[src/rtl/sel_arb_32x4.sv]
// Four-source packet arbiter feeding a 32x4 priority select and one output register.
// Optional round-robin priority rotation enabled by defining SEL_ARB_RR_EN.
module sel_arb_32x4 #(
    parameter int WIDTH = 32
) (
    input  logic             clk,
    input  logic             reset,
    input  logic [3:0]       req_valid,
    input  logic [3:0]       req_last,
    input  logic [WIDTH-1:0] req_data0,
    input  logic [WIDTH-1:0] req_data1,
    input  logic [WIDTH-1:0] req_data2,
    input  logic [WIDTH-1:0] req_data3,
    output logic [3:0]       req_ready,
    output logic [3:0]       gnt,
    output logic             out_valid,
    output logic [WIDTH-1:0] out_data,
    output logic             out_last,
    output logic [1:0]       out_src,
    input  logic             out_ready
);

    typedef enum logic {IDLE, BUSY} state_t;

    state_t           r_state;
    state_t           w_state_nxt;
    logic [1:0]       r_owner;
    logic [1:0]       w_ptr;
    logic             r_out_valid;
    logic [WIDTH-1:0] r_out_data;
    logic             r_out_last;
    logic [1:0]       r_out_src;

    logic [WIDTH-1:0] w_data [4];
    logic [3:0]       w_arb;
    logic             w_arb_found;
    logic [1:0]       w_scan;
    logic [3:0]       w_gnt;
    logic             w_can_load;
    logic [3:0]       w_ready;
    logic             w_accept;
    logic [1:0]       w_gidx;
    logic [WIDTH-1:0] w_sel_data;
    logic             w_sel_last;
    logic             w_sel_found;

    assign w_data[0] = req_data0;
    assign w_data[1] = req_data1;
    assign w_data[2] = req_data2;
    assign w_data[3] = req_data3;

    // Rotating scan: first valid request at or after ptr, wrapping mod 4.
    always_comb begin
        w_arb       = '0;
        w_arb_found = 1'b0;
        w_scan      = '0;
        for (int unsigned k = 0; k < 4; k++) begin
            w_scan = w_ptr + 2'(k);
            if (!w_arb_found && req_valid[w_scan]) begin
                w_arb[w_scan] = 1'b1;
                w_arb_found   = 1'b1;
            end
        end
    end

    always_comb begin
        w_gnt = '0;
        if (!reset) begin
            if (r_state == BUSY)
                w_gnt = 4'b0001 << r_owner;
            else
                w_gnt = w_arb;
        end
    end

    assign w_can_load = !r_out_valid || out_ready;
    assign w_ready    = w_gnt & req_valid & {4{w_can_load}};
    assign w_accept   = |w_ready;

    // Priority select: lowest set select bit wins, so a one-hot grant picks exactly its source.
    always_comb begin
        w_sel_data  = '0;
        w_sel_last  = 1'b0;
        w_gidx      = '0;
        w_sel_found = 1'b0;
        for (int unsigned k = 0; k < 4; k++) begin
            if (!w_sel_found && w_gnt[k]) begin
                w_sel_data  = w_data[k];
                w_sel_last  = req_last[k];
                w_gidx      = 2'(k);
                w_sel_found = 1'b1;
            end
        end
    end

    always_comb begin
        w_state_nxt = r_state;
        if (w_accept) begin
            if (r_state == IDLE && !w_sel_last)
                w_state_nxt = BUSY;
            else if (r_state == BUSY && w_sel_last)
                w_state_nxt = IDLE;
        end
    end

    always_ff @(posedge clk) begin
        if (reset) begin
            r_state <= IDLE;
            r_owner <= '0;
        end else begin
            r_state <= w_state_nxt;
            if (w_accept && r_state == IDLE && !w_sel_last)
                r_owner <= w_gidx;
        end
    end

`ifdef SEL_ARB_RR_EN
    logic [1:0] r_ptr;

    always_ff @(posedge clk) begin
        if (reset)
            r_ptr <= '0;
        else if (w_accept && w_sel_last)
            r_ptr <= w_gidx + 2'd1;
    end

    assign w_ptr = r_ptr;
`else
    assign w_ptr = '0;
`endif

    always_ff @(posedge clk) begin
        if (reset) begin
            r_out_valid <= 1'b0;
            r_out_data  <= '0;
            r_out_last  <= 1'b0;
            r_out_src   <= '0;
        end else if (w_accept) begin
            r_out_valid <= 1'b1;
            r_out_data  <= w_sel_data;
            r_out_last  <= w_sel_last;
            r_out_src   <= w_gidx;
        end else if (out_ready) begin
            r_out_valid <= 1'b0;
        end
    end

    assign gnt       = w_gnt;
    assign req_ready = w_ready;
    assign out_valid = r_out_valid;
    assign out_data  = r_out_data;
    assign out_last  = r_out_last;
    assign out_src   = r_out_src;

endmodule

[config.mk]
export PLATFORM = ihp-sg13g2
export DESIGN_NAME = sel_arb_32x4
export DESIGN_NICKNAME = d
export VERILOG_FILES = /design/src/rtl/sel_arb_32x4.sv
export SDC_FILE = /design/constraint.sdc
export NUM_CORES = 1
export LEC_CHECK = 0
export BUFFER_PORTS_ARGS = -buffer_cell sg13g2_buf_2
export CORE_MARGIN = 25
export CORE_UTILIZATION = 35
export CTS_BUF_LIST = sg13g2_buf_16
export DETAILED_ROUTE_END_ITERATION = 7
export PLACE_DENSITY = 0.76
export SYNTH_ARGS = -nofsm -noshare
export SYNTH_HDL_FRONTEND = slang
export SYNTH_SLANG_ARGS = --single-unit
[constraint.sdc]
create_clock -name clk -period 3.2 [get_ports clk]
set_input_delay 0.32 -clock clk [delete_from_list [all_inputs] [get_ports clk]]
set_output_delay 0.32 -clock clk [all_outputs]
set_load 0.01 [all_outputs]
[ihp-sg13g2_excerpts/config.mk]
# From ihp-sg13g2/config.mk (excerpt)
# A value set with ?= is a default, which the design's own settings replace.
export DONT_USE_CELLS += \
sg13g2_lgcp_1 \
sg13g2_sighold \
sg13g2_slgcp_1 \
sg13g2_dfrbp_2
export MIN_ROUTING_LAYER    ?= Metal2
export MAX_ROUTING_LAYER    ?= Metal5
[ihp-sg13g2_excerpts/tech.lef]
# From ihp-sg13g2/lef/sg13g2_tech.lef (excerpt)
LAYER Metal1
  TYPE ROUTING ;
  DIRECTION HORIZONTAL ;
  PITCH 0.42 ;
  WIDTH 0.16 ;
END Metal1
LAYER Metal2
  TYPE ROUTING ;
  DIRECTION VERTICAL ;
  PITCH 0.48 ;
  WIDTH 0.20 ;
END Metal2
LAYER Metal3
  TYPE ROUTING ;
  DIRECTION HORIZONTAL ;
  PITCH 0.42 ;
  WIDTH 0.20 ;
END Metal3
LAYER Metal4
  TYPE ROUTING ;
  DIRECTION VERTICAL ;
  PITCH 0.48 ;
  WIDTH 0.20 ;
END Metal4
LAYER Metal5
  TYPE ROUTING ;
  DIRECTION HORIZONTAL ;
  PITCH 0.42 ;
  WIDTH 0.20 ;
END Metal5
# From ihp-sg13g2/lef/sg13g2_stdcell.lef (excerpt)
SITE CoreSite
  CLASS CORE ;
  SIZE 0.48 BY 3.78 ;
END CoreSite
[ihp-sg13g2_excerpts/setRC.tcl]
# From ihp-sg13g2/setRC.tcl (excerpt)
# Resistance in kohm and capacitance in pF, per um of wire. Final timing uses extracted values instead.
set_layer_rc -layer Metal2 -resistance 2.53519E-03 -capacitance 1.69121E-04
set_layer_rc -layer Metal3 -resistance 1.54329E-03 -capacitance 1.82832E-04
set_layer_rc -layer Metal4 -resistance 6.31424E-04 -capacitance 1.66454E-04
set_layer_rc -layer Metal5 -resistance 6.84051E-04 -capacitance 8.57431E-05
set_wire_rc -signal -resistance 2.07259E-03 -capacitance 1.73072E-04
set_wire_rc -clock -resistance 2.48603E-03 -capacitance 1.44812E-04
[ihp-sg13g2_excerpts/cells.lib]
/* Excerpt of the cell library that the flow read, with its values unchanged. Cells: for some kinds
   of gate, the type with the most instances after synthesis of run 1. It also covers part of the
   worst setup path after synthesis of run 1. Delay tables are given for some arcs of that path.
   Further tables are examples, with their first few index points only. Other cells, attributes and
   tables are omitted. */
/* ihp-sg13g2/lib/sg13g2_stdcell_typ_1p20V_25C.lib */
library (sg13g2_stdcell_typ_1p20V_25C) {
  delay_model : table_lookup;
  capacitive_load_unit (1,pf);
  leakage_power_unit : "1pW";
  time_unit : "1ns";
  voltage_unit : "1V";
  nom_temperature : 25;
  nom_voltage : 1.2;
  operating_conditions (sg13g2_stdcell_typ_1p20V_25C) {
    process : 1;
    temperature : 25;
    voltage : 1.2;
  }
  lu_table_template (TIMING_DELAY_7x7ds1) {
    variable_1 : input_net_transition;
    variable_2 : total_output_net_capacitance;
  }
  power_lut_template (passive_POWER_7x1ds1) {
    variable_1 : input_transition_time;
  }
  cell (sg13g2_a22oi_1) {
    area : 10.8486;
    cell_leakage_power : 138.865;
    pin (Y) {
      direction : "output";
      function : "!((A1*A2)+(B1*B2))";
      max_capacitance : 0.3;
    }
    pin (A1) {
      direction : "input";
      capacitance : 0.00310361;
    }
    pin (A2) {
      direction : "input";
      capacitance : 0.00309569;
    }
    pin (B1) {
      direction : "input";
      capacitance : 0.00303787;
    }
    pin (B2) {
      direction : "input";
      capacitance : 0.00301539;
    }
  }
  cell (sg13g2_buf_1) {
    area : 7.2576;
    pin (X) {
      direction : "output";
      function : "A";
      max_capacitance : 0.3;
      timing () {
        related_pin : "A";
        timing_sense : positive_unate;
        timing_type : combinational;
        cell_rise (TIMING_DELAY_7x7ds1) {
          index_1 ("0.0186, 0.0966, 0.174, 0.3294, 0.6408, 1.263, 2.5074");
          index_2 ("0.001, 0.0234, 0.039, 0.0648, 0.108, 0.18, 0.3");
          values ( \
            "0.0497009, 0.115315, 0.158891, 0.230819, 0.350969, 0.551218, 0.884669", \
            "0.0829743, 0.149228, 0.192875, 0.26469, 0.385024, 0.585176, 0.91895", \
            "0.103788, 0.170779, 0.214343, 0.286279, 0.406452, 0.606907, 0.940268", \
            "0.132908, 0.202704, 0.246186, 0.317797, 0.437829, 0.63809, 0.971759", \
            "0.172056, 0.249008, 0.292117, 0.363637, 0.483223, 0.683356, 1.01661", \
            "0.224761, 0.315172, 0.358203, 0.429152, 0.5489, 0.747993, 1.08054", \
            "0.295565, 0.406667, 0.45348, 0.525325, 0.64542, 0.845755, 1.1786" \
          );
        }
      }
    }
    pin (A) {
      direction : "input";
      capacitance : 0.00226339;
    }
  }
  cell (sg13g2_dfrbpq_1) {
    area : 48.9888;
    cell_leakage_power : 510.516;
    pin (Q) {
      direction : "output";
      function : "IQ";
      max_capacitance : 0.3;
    }
    pin (CLK) {
      direction : "input";
      capacitance : 0.00276968;
      internal_power () {
        rise_power (passive_POWER_7x1ds1) {
          index_1 ("0.0186, 0.0966, 0.174");
          values ( \
            "0.0110468, 0.0106605, 0.0106869" \
          );
        }
      }
    }
    pin (D) {
      direction : "input";
      capacitance : 0.00141962;
    }
    pin (RESET_B) {
      direction : "input";
      capacitance : 0.00508666;
    }
    ff (IQ,IQN) {
      clear : "RESET_B'";
      clocked_on : "CLK";
      next_state : "D";
    }
  }
  cell (sg13g2_nor2b_1) {
    area : 9.072;
    cell_leakage_power : 130.258;
    pin (Y) {
      direction : "output";
      function : "!(A+!B_N)";
      max_capacitance : 0.3;
    }
    pin (A) {
      direction : "input";
      capacitance : 0.00292348;
    }
    pin (B_N) {
      direction : "input";
      capacitance : 0.00226593;
    }
  }
  cell (sg13g2_o21ai_1) {
    area : 9.072;
    pin (Y) {
      direction : "output";
      function : "!((A1+A2)*B1)";
      max_capacitance : 0.3;
      timing () {
        related_pin : "A1";
        timing_sense : negative_unate;
        timing_type : combinational;
        cell_rise (TIMING_DELAY_7x7ds1) {
          index_1 ("0.0186, 0.0966, 0.174, 0.3294, 0.6408, 1.263, 2.5074");
          index_2 ("0.001, 0.0234, 0.039, 0.0648, 0.108, 0.18, 0.3");
          values ( \
            "0.0668415, 0.223627, 0.330984, 0.508018, 0.804765, 1.29807, 2.12143", \
            "0.0953483, 0.256032, 0.363672, 0.540956, 0.837477, 1.33134, 2.15476", \
            "0.113884, 0.283765, 0.391799, 0.569293, 0.86581, 1.36012, 2.18272", \
            "0.14018, 0.334521, 0.447091, 0.626565, 0.923634, 1.41808, 2.24234", \
            "0.177062, 0.419033, 0.545726, 0.737104, 1.04045, 1.5361, 2.35958", \
            "0.230108, 0.545586, 0.69841, 0.92049, 1.25197, 1.76604, 2.59242", \
            "0.311662, 0.729801, 0.929623, 1.20332, 1.59581, 2.17108, 3.04503" \
          );
        }
      }
    }
    pin (A1) {
      direction : "input";
      capacitance : 0.00337155;
    }
    pin (A2) {
      direction : "input";
      capacitance : 0.0033406;
    }
    pin (B1) {
      direction : "input";
      capacitance : 0.00320963;
    }
  }
}
Yosys cells after proc, flatten, opt, wreduce, memory -nomap -nowiden
Index checks and enable logic that the tools add are counted.
{"block": "totals", "reg_bits": 39, "in_bits": 139, "output_inout_bits": 44, "wordCells": 60}
{"block": "classes", "n_shift": 1, "muxes": 27, "n_bitwise": 3, "n_reduce_logical": 23}
{"operator": "2-to-1 mux 32 bit", "n": 4}
{"operator": "2-to-1 mux 1 bit", "n": 16}
{"operator": "2-to-1 mux 4 bit", "n": 3}
{"operator": "logical AND 1 bit", "n": 10}
{"operator": "bitwise AND 4 bit", "n": 2}
{"operator": "logical NOT 1 bit", "n": 8}
{"operator": "2-to-1 mux 2 bit", "n": 3}
{"operator": "nonzero test 2 bit", "n": 2}
{"operator": "OR reduction 4 bit", "n": 1}
{"operator": "<< shifter 1 x 2 -> 4 bit (first input constant)", "n": 1}
{"operator": "2-to-1 mux 3 bit", "n": 1}
{"operator": "AND reduction 2 bit", "n": 1}
{"operator": "logical OR 1 bit", "n": 1}
{"operator": "NOT 1 bit", "n": 1}

Depth between registers and ports, before layout
Gate-level depths: netlist of run 1.
{"block": "depth", "word_depth": 26, "mapped_depth": 9, "mapped_depth_nobuf": 6}

Worst setup path before layout of run 1
Ideal clock, no wire load.
{"block": "synth_timing", "path_kind": "input port to output port", "from": "input req_valid[0]", "to": "output req_ready[2]", "arrival_ps": 992, "required_time_ps": 2880, "setup_slack_ps": 1888, "path_stages": 6, "n_path_buf": 2, "path_cell_list": "or2_1 -> o21ai_1 -> buf_2 -> buf_1 -> nand2_1 -> nor2_1"}
{"block": "synth_between", "elab_chain_cells": 12}
{"element": "start: declaration", "line": "8", "rtl": "input logic [3:0] req_valid,"}
{"element": "2-to-1 mux 1 bit *", "line": "59", "rtl": "if (!w_arb_found && req_valid[w_scan]) begin"}
{"element": "logical NOT 1 bit", "line": "59"}
{"element": "logical AND 1 bit", "line": "59"}
{"element": "2-to-1 mux 1 bit *", "line": "59"}
{"element": "logical NOT 1 bit *", "line": "59"}
{"element": "logical AND 1 bit *", "line": "59"}
{"element": "2-to-1 mux 3 bit *", "line": "59"}
{"element": "2-to-1 mux 4 bit *", "line": "59"}
{"element": "2-to-1 mux 4 bit *", "line": "69", "rtl": "if (r_state == BUSY)"}
{"element": "2-to-1 mux 4 bit *", "line": "68", "rtl": "if (!reset) begin"}
{"element": "bitwise AND 4 bit * (2 in series)", "line": "77", "rtl": "assign w_ready = w_gnt & req_valid & {4{w_can_load}};"}
{"element": "end: declaration", "line": "14", "rtl": "output logic [3:0] req_ready,"}
Every way passes the cells marked *; elsewhere a longest branch is shown, timed or not.

Final worst setup path of run 1
{"block": "layout_timing", "from": "register r_state", "to": "register r_out_data[12], in the netlist out_data[12]"}
{"block": "layout_between", "elab_chain_cells": 12, "elab_cells_between_ends": 18, "cone_classes": "9 x mux; 2 x bitwise; 7 x reduce/logical"}
{"element": "start: declaration", "line": "25", "rtl": "state_t r_state;"}
{"element": "start signal: assignment", "line": "111", "rtl": "r_state <= w_state_nxt;"}
{"element": "2-to-1 mux 4 bit *", "line": "69"}
{"element": "2-to-1 mux 4 bit *", "line": "68"}
{"element": "2-to-1 mux 1 bit", "line": "87", "rtl": "if (!w_sel_found && w_gnt[k]) begin"}
{"element": "logical NOT 1 bit", "line": "87"}
{"element": "logical AND 1 bit", "line": "87"}
{"element": "2-to-1 mux 1 bit", "line": "87"}
{"element": "logical NOT 1 bit", "line": "87"}
{"element": "logical AND 1 bit", "line": "87"}
{"element": "2-to-1 mux 1 bit", "line": "87"}
{"element": "logical NOT 1 bit", "line": "87"}
{"element": "logical AND 1 bit", "line": "87"}
{"element": "2-to-1 mux 32 bit", "line": "87"}
{"element": "end signal: assignment", "line": "140", "rtl": "r_out_data <= w_sel_data;"}
{"element": "end: declaration", "line": "30", "rtl": "logic [WIDTH-1:0] r_out_data;"}
Marked as above.
A chain may end at the register's enable or synchronous reset.

Use of the excerpt's cells after synthesis of run 1
{"cell_type": "a22oi_1", "n": 66, "area_um2": 716.0}
{"cell_type": "dfrbpq_1", "n": 39, "area_um2": 1910.6}
{"cell_type": "nor2b_1", "n": 37, "area_um2": 335.7}
{"cell_type": "o21ai_1", "n": 37, "area_um2": 335.7}
{"cell_type": "buf_1", "n": 9, "area_um2": 65.3}
{"cell_type": "other types (24)", "n": 105, "area_um2": 997.9}
{"cell_type": "total", "n": 293, "area_um2": 4361.1}

Worst setup path after synthesis of run 1, arc by arc
Ideal clock, no wire load.
{"block": "synth_launch", "path_kind": "input port to output port", "input_arrival_ns": 0.3200}
{"cell_type": "or2_1", "arc": "A to X", "edges": "fall to fall", "input_transition_ns": 0.0000, "load_cap_pF": 0.0094, "cell_delay_ns": 0.1098, "out_arrival_ns": 0.4298}
{"cell_type": "o21ai_1", "arc": "A1 to Y", "edges": "fall to rise", "input_transition_ns": 0.0461, "load_cap_pF": 0.0027, "cell_delay_ns": 0.0886, "out_arrival_ns": 0.5185}
{"cell_type": "buf_2", "arc": "A to X", "edges": "rise to rise", "input_transition_ns": 0.0655, "load_cap_pF": 0.0290, "cell_delay_ns": 0.1219, "out_arrival_ns": 0.6403}
{"cell_type": "buf_1", "arc": "A to X", "edges": "rise to rise", "input_transition_ns": 0.0704, "load_cap_pF": 0.0309, "cell_delay_ns": 0.1589, "out_arrival_ns": 0.7992}
{"cell_type": "nand2_1", "arc": "B to Y", "edges": "rise to fall", "input_transition_ns": 0.1342, "load_cap_pF": 0.0057, "cell_delay_ns": 0.0904, "out_arrival_ns": 0.8897}
{"cell_type": "nor2_1", "arc": "B to Y", "edges": "fall to rise", "input_transition_ns": 0.0572, "load_cap_pF": 0.0100, "cell_delay_ns": 0.1025, "out_arrival_ns": 0.9921}
{"block": "synth_path_end", "arrival_ns": 0.9921, "required_time_ns": 2.8800, "setup_slack_ns": 1.8879}

==> results of run 1 <==
-- critical path, cell delays in order, from the launching register on --
cell      delay, ns
dfrbpq_1       0.21
buf_1          0.14
nand2b_1       0.10
o21ai_1        0.30
buf_1          0.25
buf_1          0.20
buf_1          0.20
a22oi_1        0.09
nand3_1        0.06
nor2b_1        0.10
-- worst paths after layout --
check | from | slack (ns) | endpoint
setup / recovery | r_state | 1.44 | out_data[12]
hold / removal | out_src[1] | 0.31 | out_src[1]
setup reg to reg | r_state | 1.44 | out_data[12]
hold reg to reg | out_src[1] | 0.31 | out_src[1]
-- sequential cells by signal (all words and copies together), names as in the netlist --
signal,cells
out_data,32
out_valid,1
r_owner,2
r_state,1
out_src,2
out_last,1
-- power by group --
group | total [mW] | switching (mW) | internal, mW
Combinational | 0.259 | 0.127 | 0.132
Clock | 0.559 | 0.150 | 0.408
Sequential | 0.736 | 0.0172 | 0.719
Total | 1.55 | 0.294 | 1.26
-- cell type report --
| cell class | instances | area share |
|---|---|---|
| clock buffers | 9 | 0.06076 |
| clock inverters | 1 | 0.0008102 |
| inverters | 6 | 0.005401 |
| multi-input cells | 220 | 0.3208 |
| flip-flops and latches | 39 | 0.2844 |
| tie cells | 39 | 0.04213 |
| repair buffers | 219 | 0.2857 |
-- cell families after synthesis --
group,Yosys count,share of synthesized area
compound gates,111,0.2636
simple gates,108,0.2259
flops,39,0.4381
buf+inv,33,0.06657
mux,1,0.004160
other cells,1,0.001664
-- stage by stage --
stage / instances / hold slack, ns / utilization / cell area, µm² / total power [mW]
after floorplan: 331 / 0.3097 / - / 4639 / 0.8751
after global placement: 523 / 0.2988 / 0.5187 / 6305 / 0.9927
after detailed placement: 523 / 0.3082 / 0.5187 / 6305 / 0.9989
after CTS: 533 / 0.3142 / 0.5528 / 6719 / 1.564
after global routing: 533 / 0.3445 / 0.5528 / 6719 / 1.613
final: 533 / 0.3119 / 0.5528 / 6719 / 1.554
-- routing by layer --
| metal | vias up | global-route usage | wire length (µm) |
|---|---|---|---|
| Metal5 | - | 0 | 0 |
| Metal2 | 1318 | 0.1770 | 7423 |
| Metal1 | 1561 | - | - |
| Metal3 | 65 | 0.1288 | 7079 |
| Metal4 | 0 | 0 | 341 |
-- cells in the final DEF, fill, tap and decap left out, types with 2 or more instances in the layout --
cell type    n
nand2_1      4
nor2_1       6
nor2_2       2
nor2b_1     37
buf_2      182
inv_2        2
buf_16       9
or2_1        5
nand2b_1     5
a21oi_1      3
buf_1       37
a221oi_1     2
inv_1        5
a22oi_1     66
nand3_1     35
and2_1       4
nor3_1       5
tiehi       39
dfrbpq_1    39
a21oi_2      2
o21ai_1     37
==> out/metrics.yaml, run 1 <==
sta:
  final-setup-viol-count: 0
  finalHoldViolCount: 0
  finClkSkew_ns: 0.003451
  finalMaxSlewViolations: 0
  worst_pin_slew_ns: 0.3535
  maxSlewHeadroom: 0.8590
  fmax_mhz: 567.9
  layout_setup_ws_ns: 1.439
  drv_fanout: 0
  rsz0062_at_grt: "no"
  final.period_utilization: 0.5503
  fin_crit_ns: 1.761
  finalSetupTns_ns: 0
logic_synthesis:
  syn_area_um2: 4364
  synth-seq-cells: 39
  yosys_warnings: 1
  synth_area_leaders: "dfrbpq_1, a22oi_1, nor2b_1"
  yosysMostFrequentCell: "a22oi_1"
  yosys.cell_types.count: 29
  synth_top_area_frac: 0.4381
  ys_top_cells_by_count: "a22oi_1, dfrbpq_1, nor2b_1, o21ai_1, nand3_1"
  syn_inst: 293
  synth-seq-area-share: 0.4381
  synth_flop_cell: "dfrbpq_1"
  syn_avg_cell_area_um2: 14.89
  synth_top_area_cell: "dfrbpq_1"
worst_setup_path:
  crit_arrival_ns: 1.80
  critPathLaunchType: "register"
  cp.required_ns: 3.23
  worstSetupPathType: "register to register"
  critPathMaxFanout: 8
  rr_worst_depth: 9
  end_kind: "register"
cells_and_area:
  diodes: 0
  multiInputGateArea_um2: 2156
  syn_to_final_growth_pct: 53.97
  finalNetCount: 673
  register_area_um2: 1911
  fillers: 719
  drive_gt1_frac: 0.3734
global_route:
  grt_max_degree: 9
  grt_pass1_wl_um: 21390
  grt-ovfl-total: 0
  antenna_found_initial: 0
  grt_pass1_vias: 3078
  track_usage: 0.07520
detailed_routing:
  drc: 0
  wl_um: 14840
  viasPerCell: 5.523
  vias: 2944
  drt_pass1_iterations: 4
  first_iter_violations: 184
  wl_per_cell_um: 27.85
  ant_nets: 0
floorplan:
  dieArea_um2: 26130
  taps: 0
  initial_core_util: 0.3590
  die_w_um: 161.7
  core_area_um2: 12150
  io_pins: 183
  die_height_um: 161.7
  rows: 29
clock_tree:
  cts_resized: 0
  clock_path_buffers: 2
  cts.clk_slew.worst_paths_ns: 0.02
  htreeDepth: 3
  cts_buffers: 9
  postCtsHoldBufs: 0
  cts_root_buffer: "buf_16"
  cts_sinks: 39
  cts_tree: "built"
  clock_latency_ns: 0.16
  cts_setup_buffers: 0
placed_design:
  io_buffers: 182
  gp_congestion: 0.6103
  place_hpwl_um: 13040
  preCtsSetupSlack_ns: 1.369
run_status:
  status: "completed"
min_path:
  holdPathStages: 2
  hold_class: "register to register"
job:
  maxCapViolCount: 0
power:
  p_leak_nw: 381.8
  p_per_area_nw_per_um2: 231.4
  irDropWorstVdd_mv: 3.439
Power figures use the tool's default switching activity.
==> run 2, diff against run 1 <==
PLACE_DENSITY = 0.79   (was 0.76)
clock period = 1.4 ns   (was 3.2 ns; I/O delays follow)
==> out/metrics.yaml, run 2 (synthesized netlist as in run 1, its figures left out) <==
detailed_routing:
  wl_um: 15810  # +6.5%
  wl_per_cell_um: 28.90  # +3.8%
  drc: 0  # unchanged
  drt_pass1_iterations: 4  # unchanged
  ant_nets: 0  # unchanged
  first_iter_violations: 227  # +23%
  vias: 3040  # +3.3%
  viasPerCell: 5.558  # +0.62%
clock_tree:
  postCtsHoldBufs: 0  # unchanged
  cts_root_buffer: "buf_16"
  htreeDepth: 3  # unchanged
  cts.clk_slew.worst_paths_ns: 0.02  # about the same
  clock_path_buffers: 2  # unchanged
  clock_latency_ns: 0.16  # about the same
  cts_sinks: 39  # unchanged
  cts_buffers: 9  # unchanged
  cts_tree: "built"
worst_setup_path:
  cp_top_family: "compound AO/OA/AOI/OAI gates"
  crit_buf_inv: 2  # -2
  rr_worst_depth: 8  # -1
  cpPeakStageDelay_ns: 0.21  # -0.09 ns
  cp.required_ns: 1.44  # -1.79 ns
  regToRegSetupSlack_ns: 0.09  # -1.35 ns
  crit_arrival_ns: 1.35  # -0.45 ns
  path_depth: 8  # -1
  slowest_stage: "dfrbpq_1"
  critPathMaxFanout: 8  # unchanged
  end_kind: "register"
  critPathLaunchType: "register"
  reg2reg_to: "out_data[8]"
  worstSetupPathType: "register to register"
  path_cells: "nand2b_1, a221oi_1, o21ai_1, a21oi_2, buf_4, buf_2, nand3_1, nor2b_1"
  r2r-start: "r_owner[1]"
cells_and_area:
  finalNetCount: 687  # +2.1%
  diodes: 0  # unchanged
  register_area_um2: 1911  # unchanged
  drive_gt1_frac: 0.3931  # +0.01969
  fillers: 684  # -4.9%
  syn_to_final_growth_pct: 58.46
  postLayoutCoreUtil: 0.5689  # +0.01612
  mostFrequentLayoutCells: "buf_2, a22oi_1, dfrbpq_1, tiehi"
  final_cells: 547  # +2.6%
  layout_commonest_cell: "buf_2"
  design_area_um2: 6915  # +2.9%
  largest_reg_flops: 32  # unchanged
  multiInputGateArea_um2: 2157  # about the same
power:
  p_comb_frac: 0.176  # +0.009
  clkPwrFrac: 0.358  # -0.002
  seq_power_share: 0.466  # -0.008
  p_per_area_nw_per_um2: 521.9  # +130%
  p_leak_nw: 375.6  # -1.6%
  switchingPower_mw: 0.7028  # +140%
  switching_share: 0.1947  # +0.005328
  irDropWorstVdd_mv: 7.469  # +120%
  power.internal_mw: 2.906  # +130%
sta:
  finalMaxSlewViolations: 0  # unchanged
  drv_fanout: 0  # unchanged
  layout_setup_ws_ns: 0.09129  # -1.348 ns
  worst_pin_slew_ns: 0.2047  # -0.1488 ns
  rsz0062_at_grt: "yes"
  maxSlewHeadroom: 0.9184  # +0.05935
  finClkSkew_ns: 0.001834  # -0.001617 ns
  fin_crit_ns: 1.309  # -0.4523 ns
  final.period_utilization: 0.9348  # +0.3845
  fmax_mhz: 764.1  # +35%
  final-setup-viol-count: 0  # unchanged
  finalHoldViolCount: 0  # unchanged
floorplan:
  initial_core_util: 0.3590  # unchanged
  die_height_um: 161.7  # unchanged
  rows: 29  # unchanged
  io_pins: 183  # unchanged
  dieArea_um2: 26130  # unchanged
  core_area_um2: 12150  # unchanged
  die_w_um: 161.7  # unchanged
  taps: 0  # unchanged
placed_design:
  preCtsSetupSlack_ns: 0.04538  # -1.323 ns
  dpl.cell_count: 535  # +2.3%
  place_area_um2: 6461  # +2.5%
  place_hpwl_um: 13700  # +5.1%
  io_buffers: 182  # unchanged
  gp_congestion: 0.6151  # +0.79%
global_route:
  grt_pass1_wl_um: 22670  # +6.0%
  antenna_found_initial: 0  # unchanged
  track_usage: 0.07975  # +0.004551
  grt_pass1_vias: 3109  # +1.0%
  grt-ovfl-total: 0  # unchanged
  grt_max_degree: 9  # unchanged
min_path:
  min_to: "out_valid"
  hold_start: "reset"
  hold_class: "input port to register"
  holdPathStages: 2  # unchanged
run_status:
  status: "completed"
job:
  maxCapViolCount: 0  # unchanged
==> run 2: metal layers <==
metal	part of all wire	track usage	wire (µm)
Metal4	0.026	0.0003470	405
Metal5	0	0	0
Metal3	0.43	0.1219	6779
Metal2	0.55	0.2065	8623
==> run 2: power by group through the flow <==
stage	logic [mW]	clock network [mW]	registers (mW)
floorplan	0.296	0	1.70
CTS	0.627	1.31	1.68
global placement	0.608	0	1.69
global route	0.694	1.35	1.69
detailed placement	0.625	0	1.69
finish	0.636	1.29	1.68
==> run 2: how the worst max path moves through the flow <==
stage / end / slack (ns) / from
4_1_cts: out_data[30] / 0.05 / r_owner[0]
2_1_floorplan: r_owner[1] / 0.27 / r_owner[0]
6_report: out_data[8] / 0.09 / r_owner[1]
5_1_grt: out_data[30] / -0.02 / r_owner[1]
3_5_place_dp: out_data[18] / 0.05 / req_valid[1]
3_3_place_gp: out_data[17] / 0.08 / req_valid[1]
==> run 2: metrics by stage <==
step           TNS (ns)  power [mW]  hold slack, ns
3_5_place_dp          0       2.318          0.3065
2_1_floorplan         0       2.000          0.3006
4_1_cts               0       3.620          0.1315
3_3_place_gp          0       2.298          0.3025
5_1_grt        -0.09594       3.736          0.1319
6_report              0       3.609          0.1432
==> run 2: repair_timing <==
action                     4_1_cts  5_1_grt
setup buffers                    0        2
setup endpoints to repair        0       26
gates resized for setup          0        8
==> run 2: area by class of cell <==
| class | instances | share of cell area |
|---|---|---|
| Clock inverter | 1 | 0.0007872 |
| Timing Repair Buffer | 233 | 0.3057 |
| Multi-Input combinational cell | 220 | 0.3120 |
| Inverter | 6 | 0.005248 |
| Clock buffer | 9 | 0.05904 |
| Tie cell | 39 | 0.04093 |
| Sequential cell | 39 | 0.2763 |
==> run 3, diff against run 2 <==
CORE_ASPECT_RATIO = 2   (was unset)
CORE_UTILIZATION = 40   (was 35)
PLACE_DENSITY = 0.87   (was 0.79)
==> out/metrics.yaml, run 3 (synthesized netlist as in run 1, its figures left out) <==
job:
  maxCapViolCount: 0  # unchanged
floorplan:
  rows: 38  # +31%
  taps: 0  # unchanged
  die_height_um: 197.7  # +22%
  initial_core_util: 0.4164  # +0.05737
  io_pins: 183  # unchanged
  dieArea_um2: 24490  # -6.3%
  die_w_um: 123.9  # -23%
  core_area_um2: 10480  # -14%
power:
  irDropWorstVdd_mv: 4.803  # -36%
  p_leak_nw: 272.1  # -28%
  p_per_area_nw_per_um2: 523.9  # +0.39%
worst_setup_path:
  worstSetupPathType: "register to primary output"
  cp_top_family: "buffers and inverters"
  critPathMaxFanout: 7  # -1
  slowest_stage: "dfrbpq_2"
  cpPeakStageDelay_ns: 0.21  # about the same
  critPathLaunchType: "register"
  cp.required_ns: 1.26  # -0.18 ns
  regToRegSetupSlack_ns: 0.08  # about the same
  crit_buf_inv: 4  # +2
  path_cells: "buf_2, nand2b_1, o21ai_1, buf_4, buf_4, and2_1, buf_2"
  crit_arrival_ns: 1.19  # -0.16 ns
  end_kind: "primary output"
sta:
  final.period_utilization: 0.9471  # +0.01233
  finalHoldViolCount: 0  # unchanged
  drv_fanout: 0  # unchanged
  layout_setup_ws_ns: 0.07403  # -0.01727 ns
  finalMaxSlewViolations: 0  # unchanged
  maxSlewHeadroom: 0.9163  # -0.002098
  hold_ws_ns: 0.1572  # +0.01400 ns
  fin_crit_ns: 1.326  # +0.01727 ns
  finClkSkew_ns: 0.005571  # +0.003738 ns
  fmax_mhz: 754.2  # -1.3%
  final-setup-viol-count: 0  # unchanged
  worst_pin_slew_ns: 0.2099  # +0.005259 ns
cells_and_area:
  layout_commonest_cell: "buf_2"
  postLayoutCoreUtil: 0.6589  # +0.09004
  largest_reg_flops: 32  # unchanged
  fillers: 560  # -18%
  final_cells: 547  # unchanged
  diodes: 0  # unchanged
  register_area_um2: 1916  # +0.29%
  syn_to_final_growth_pct: 58.25
  drive_gt1_frac: 0.4040  # +0.01097
  mostFrequentLayoutCells: "buf_2, a22oi_1, tiehi"
  finalNetCount: 687  # unchanged
  multiInputGateArea_um2: 2156  # about the same
clock_tree:
  clock_path_buffers: 2  # unchanged
  cts_sinks: 39  # unchanged
  cts_tree: "built"
  htreeDepth: 3  # unchanged
  cts.clk_slew.worst_paths_ns: 0.02  # about the same
  postCtsHoldBufs: 0  # unchanged
  clock_latency_ns: 0.16  # about the same
  cts_root_buffer: "buf_16"
  cts_buffers: 9  # unchanged
placed_design:
  preCtsSetupSlack_ns: 0.04768  # +0.002296 ns
  io_buffers: 182  # unchanged
  dpl.cell_count: 531  # -0.75%
  place_hpwl_um: 14210  # +3.7%
  gp_congestion: 0.5899  # -4.1%
global_route:
  track_usage: 0.08949  # +0.009733
  grt_pass1_vias: 3005  # -3.3%
  grt-ovfl-total: 0  # unchanged
  antenna_found_initial: 0  # unchanged
  grt_max_degree: 9  # unchanged
  grt_pass1_wl_um: 23360  # +3.1%
detailed_routing:
  wl_um: 16410  # +3.8%
  wl_per_cell_um: 30.00  # +3.8%
  vias: 3128  # +2.9%
  drt_pass1_iterations: 4  # unchanged
  drc: 0  # unchanged
  first_iter_violations: 197  # -13%
  viasPerCell: 5.718  # +2.9%
  ant_nets: 0  # unchanged
min_path:
  hold_class: "input port to register"
run_status:
  status: "completed"
run 3: cell types whose count changed in the layout (fill, tap and decap cells not counted):
cell | before | now
or2_1 | 4 | 5
or2_2 | 1 | 0
buf_4 | 4 | 3
buf_2 | 190 | 196
buf_8 | 3 | 2
dfrbpq_1 | 39 | 36
dfrbpq_2 | 0 | 3
buf_1 | 36 | 32
run 3: path summary, 6_finish.rpt:
| kind | startpoint | to | depth (start not counted) |
|---|---|---|---|
| worst min register to register | out_src[1] | out_src[1] | 2 |
| worst max-delay path | r_state | gnt[2] | 7 |
| worst max register to register | r_owner[1] | r_owner[1] | 7 |
| worst min-delay path | reset | out_valid | 2 |
run 3: where the power goes:
part / internal, mW / total (mW) / switching (mW)
sequential: 1.65 / 1.69 / 0.0398
combinational: 0.330 / 0.640 / 0.309
clock: 0.934 / 1.29 / 0.359
total: 2.91 / 3.62 / 0.708
run 3: worst reg2reg max path, stage by stage, from the launching register on:
cell and delay, ns:
dfrbpq_2 0.20, nand2b_1 0.09, a221oi_1 0.14, o21ai_1 0.13, a21oi_2 0.15, buf_1 0.10, nand4_1 0.17, a221oi_1 0.18
run 3: repair_timing:
| item | 4_1_cts | 5_1_grt |
|---|---|---|
| setup buffers | 0 | 6 |
| setup endpoints to repair | 0 | 34 |
| resized for setup | 0 | 12 |
run 3: per-layer routing:
| layer | vias up | GRT usage | wire [µm] |
|---|---|---|---|
| Metal5 | - | 0 | 12 |
| Metal4 | 2 | 0.004148 | 1016 |
| Metal3 | 133 | 0.1157 | 6209 |
| Metal2 | 1398 | 0.2558 | 9172 |
| Metal1 | 1595 | - | - |
run 3: final cells by class:
cell class / count / share of cell area
Inverter: 6 / 0.005255
Sequential cell: 39 / 0.2775
Timing Repair Buffer: 233 / 0.3043
Tie cell: 39 / 0.04099
Multi-Input combinational cell: 220 / 0.3121
Clock inverter: 1 / 0.0007882
Clock buffer: 9 / 0.05912
run 3: through the flow:
stage	power, mW	instance area [µm²]	setup TNS [ns]
6_report	3.618	6906	0
5_1_grt	3.738	6906	-0.01863
4_1_cts	3.623	6833	0
3_5_place_dp	2.318	6419	0
3_3_place_gp	2.296	6419	0
2_1_floorplan	2.000	4639	0
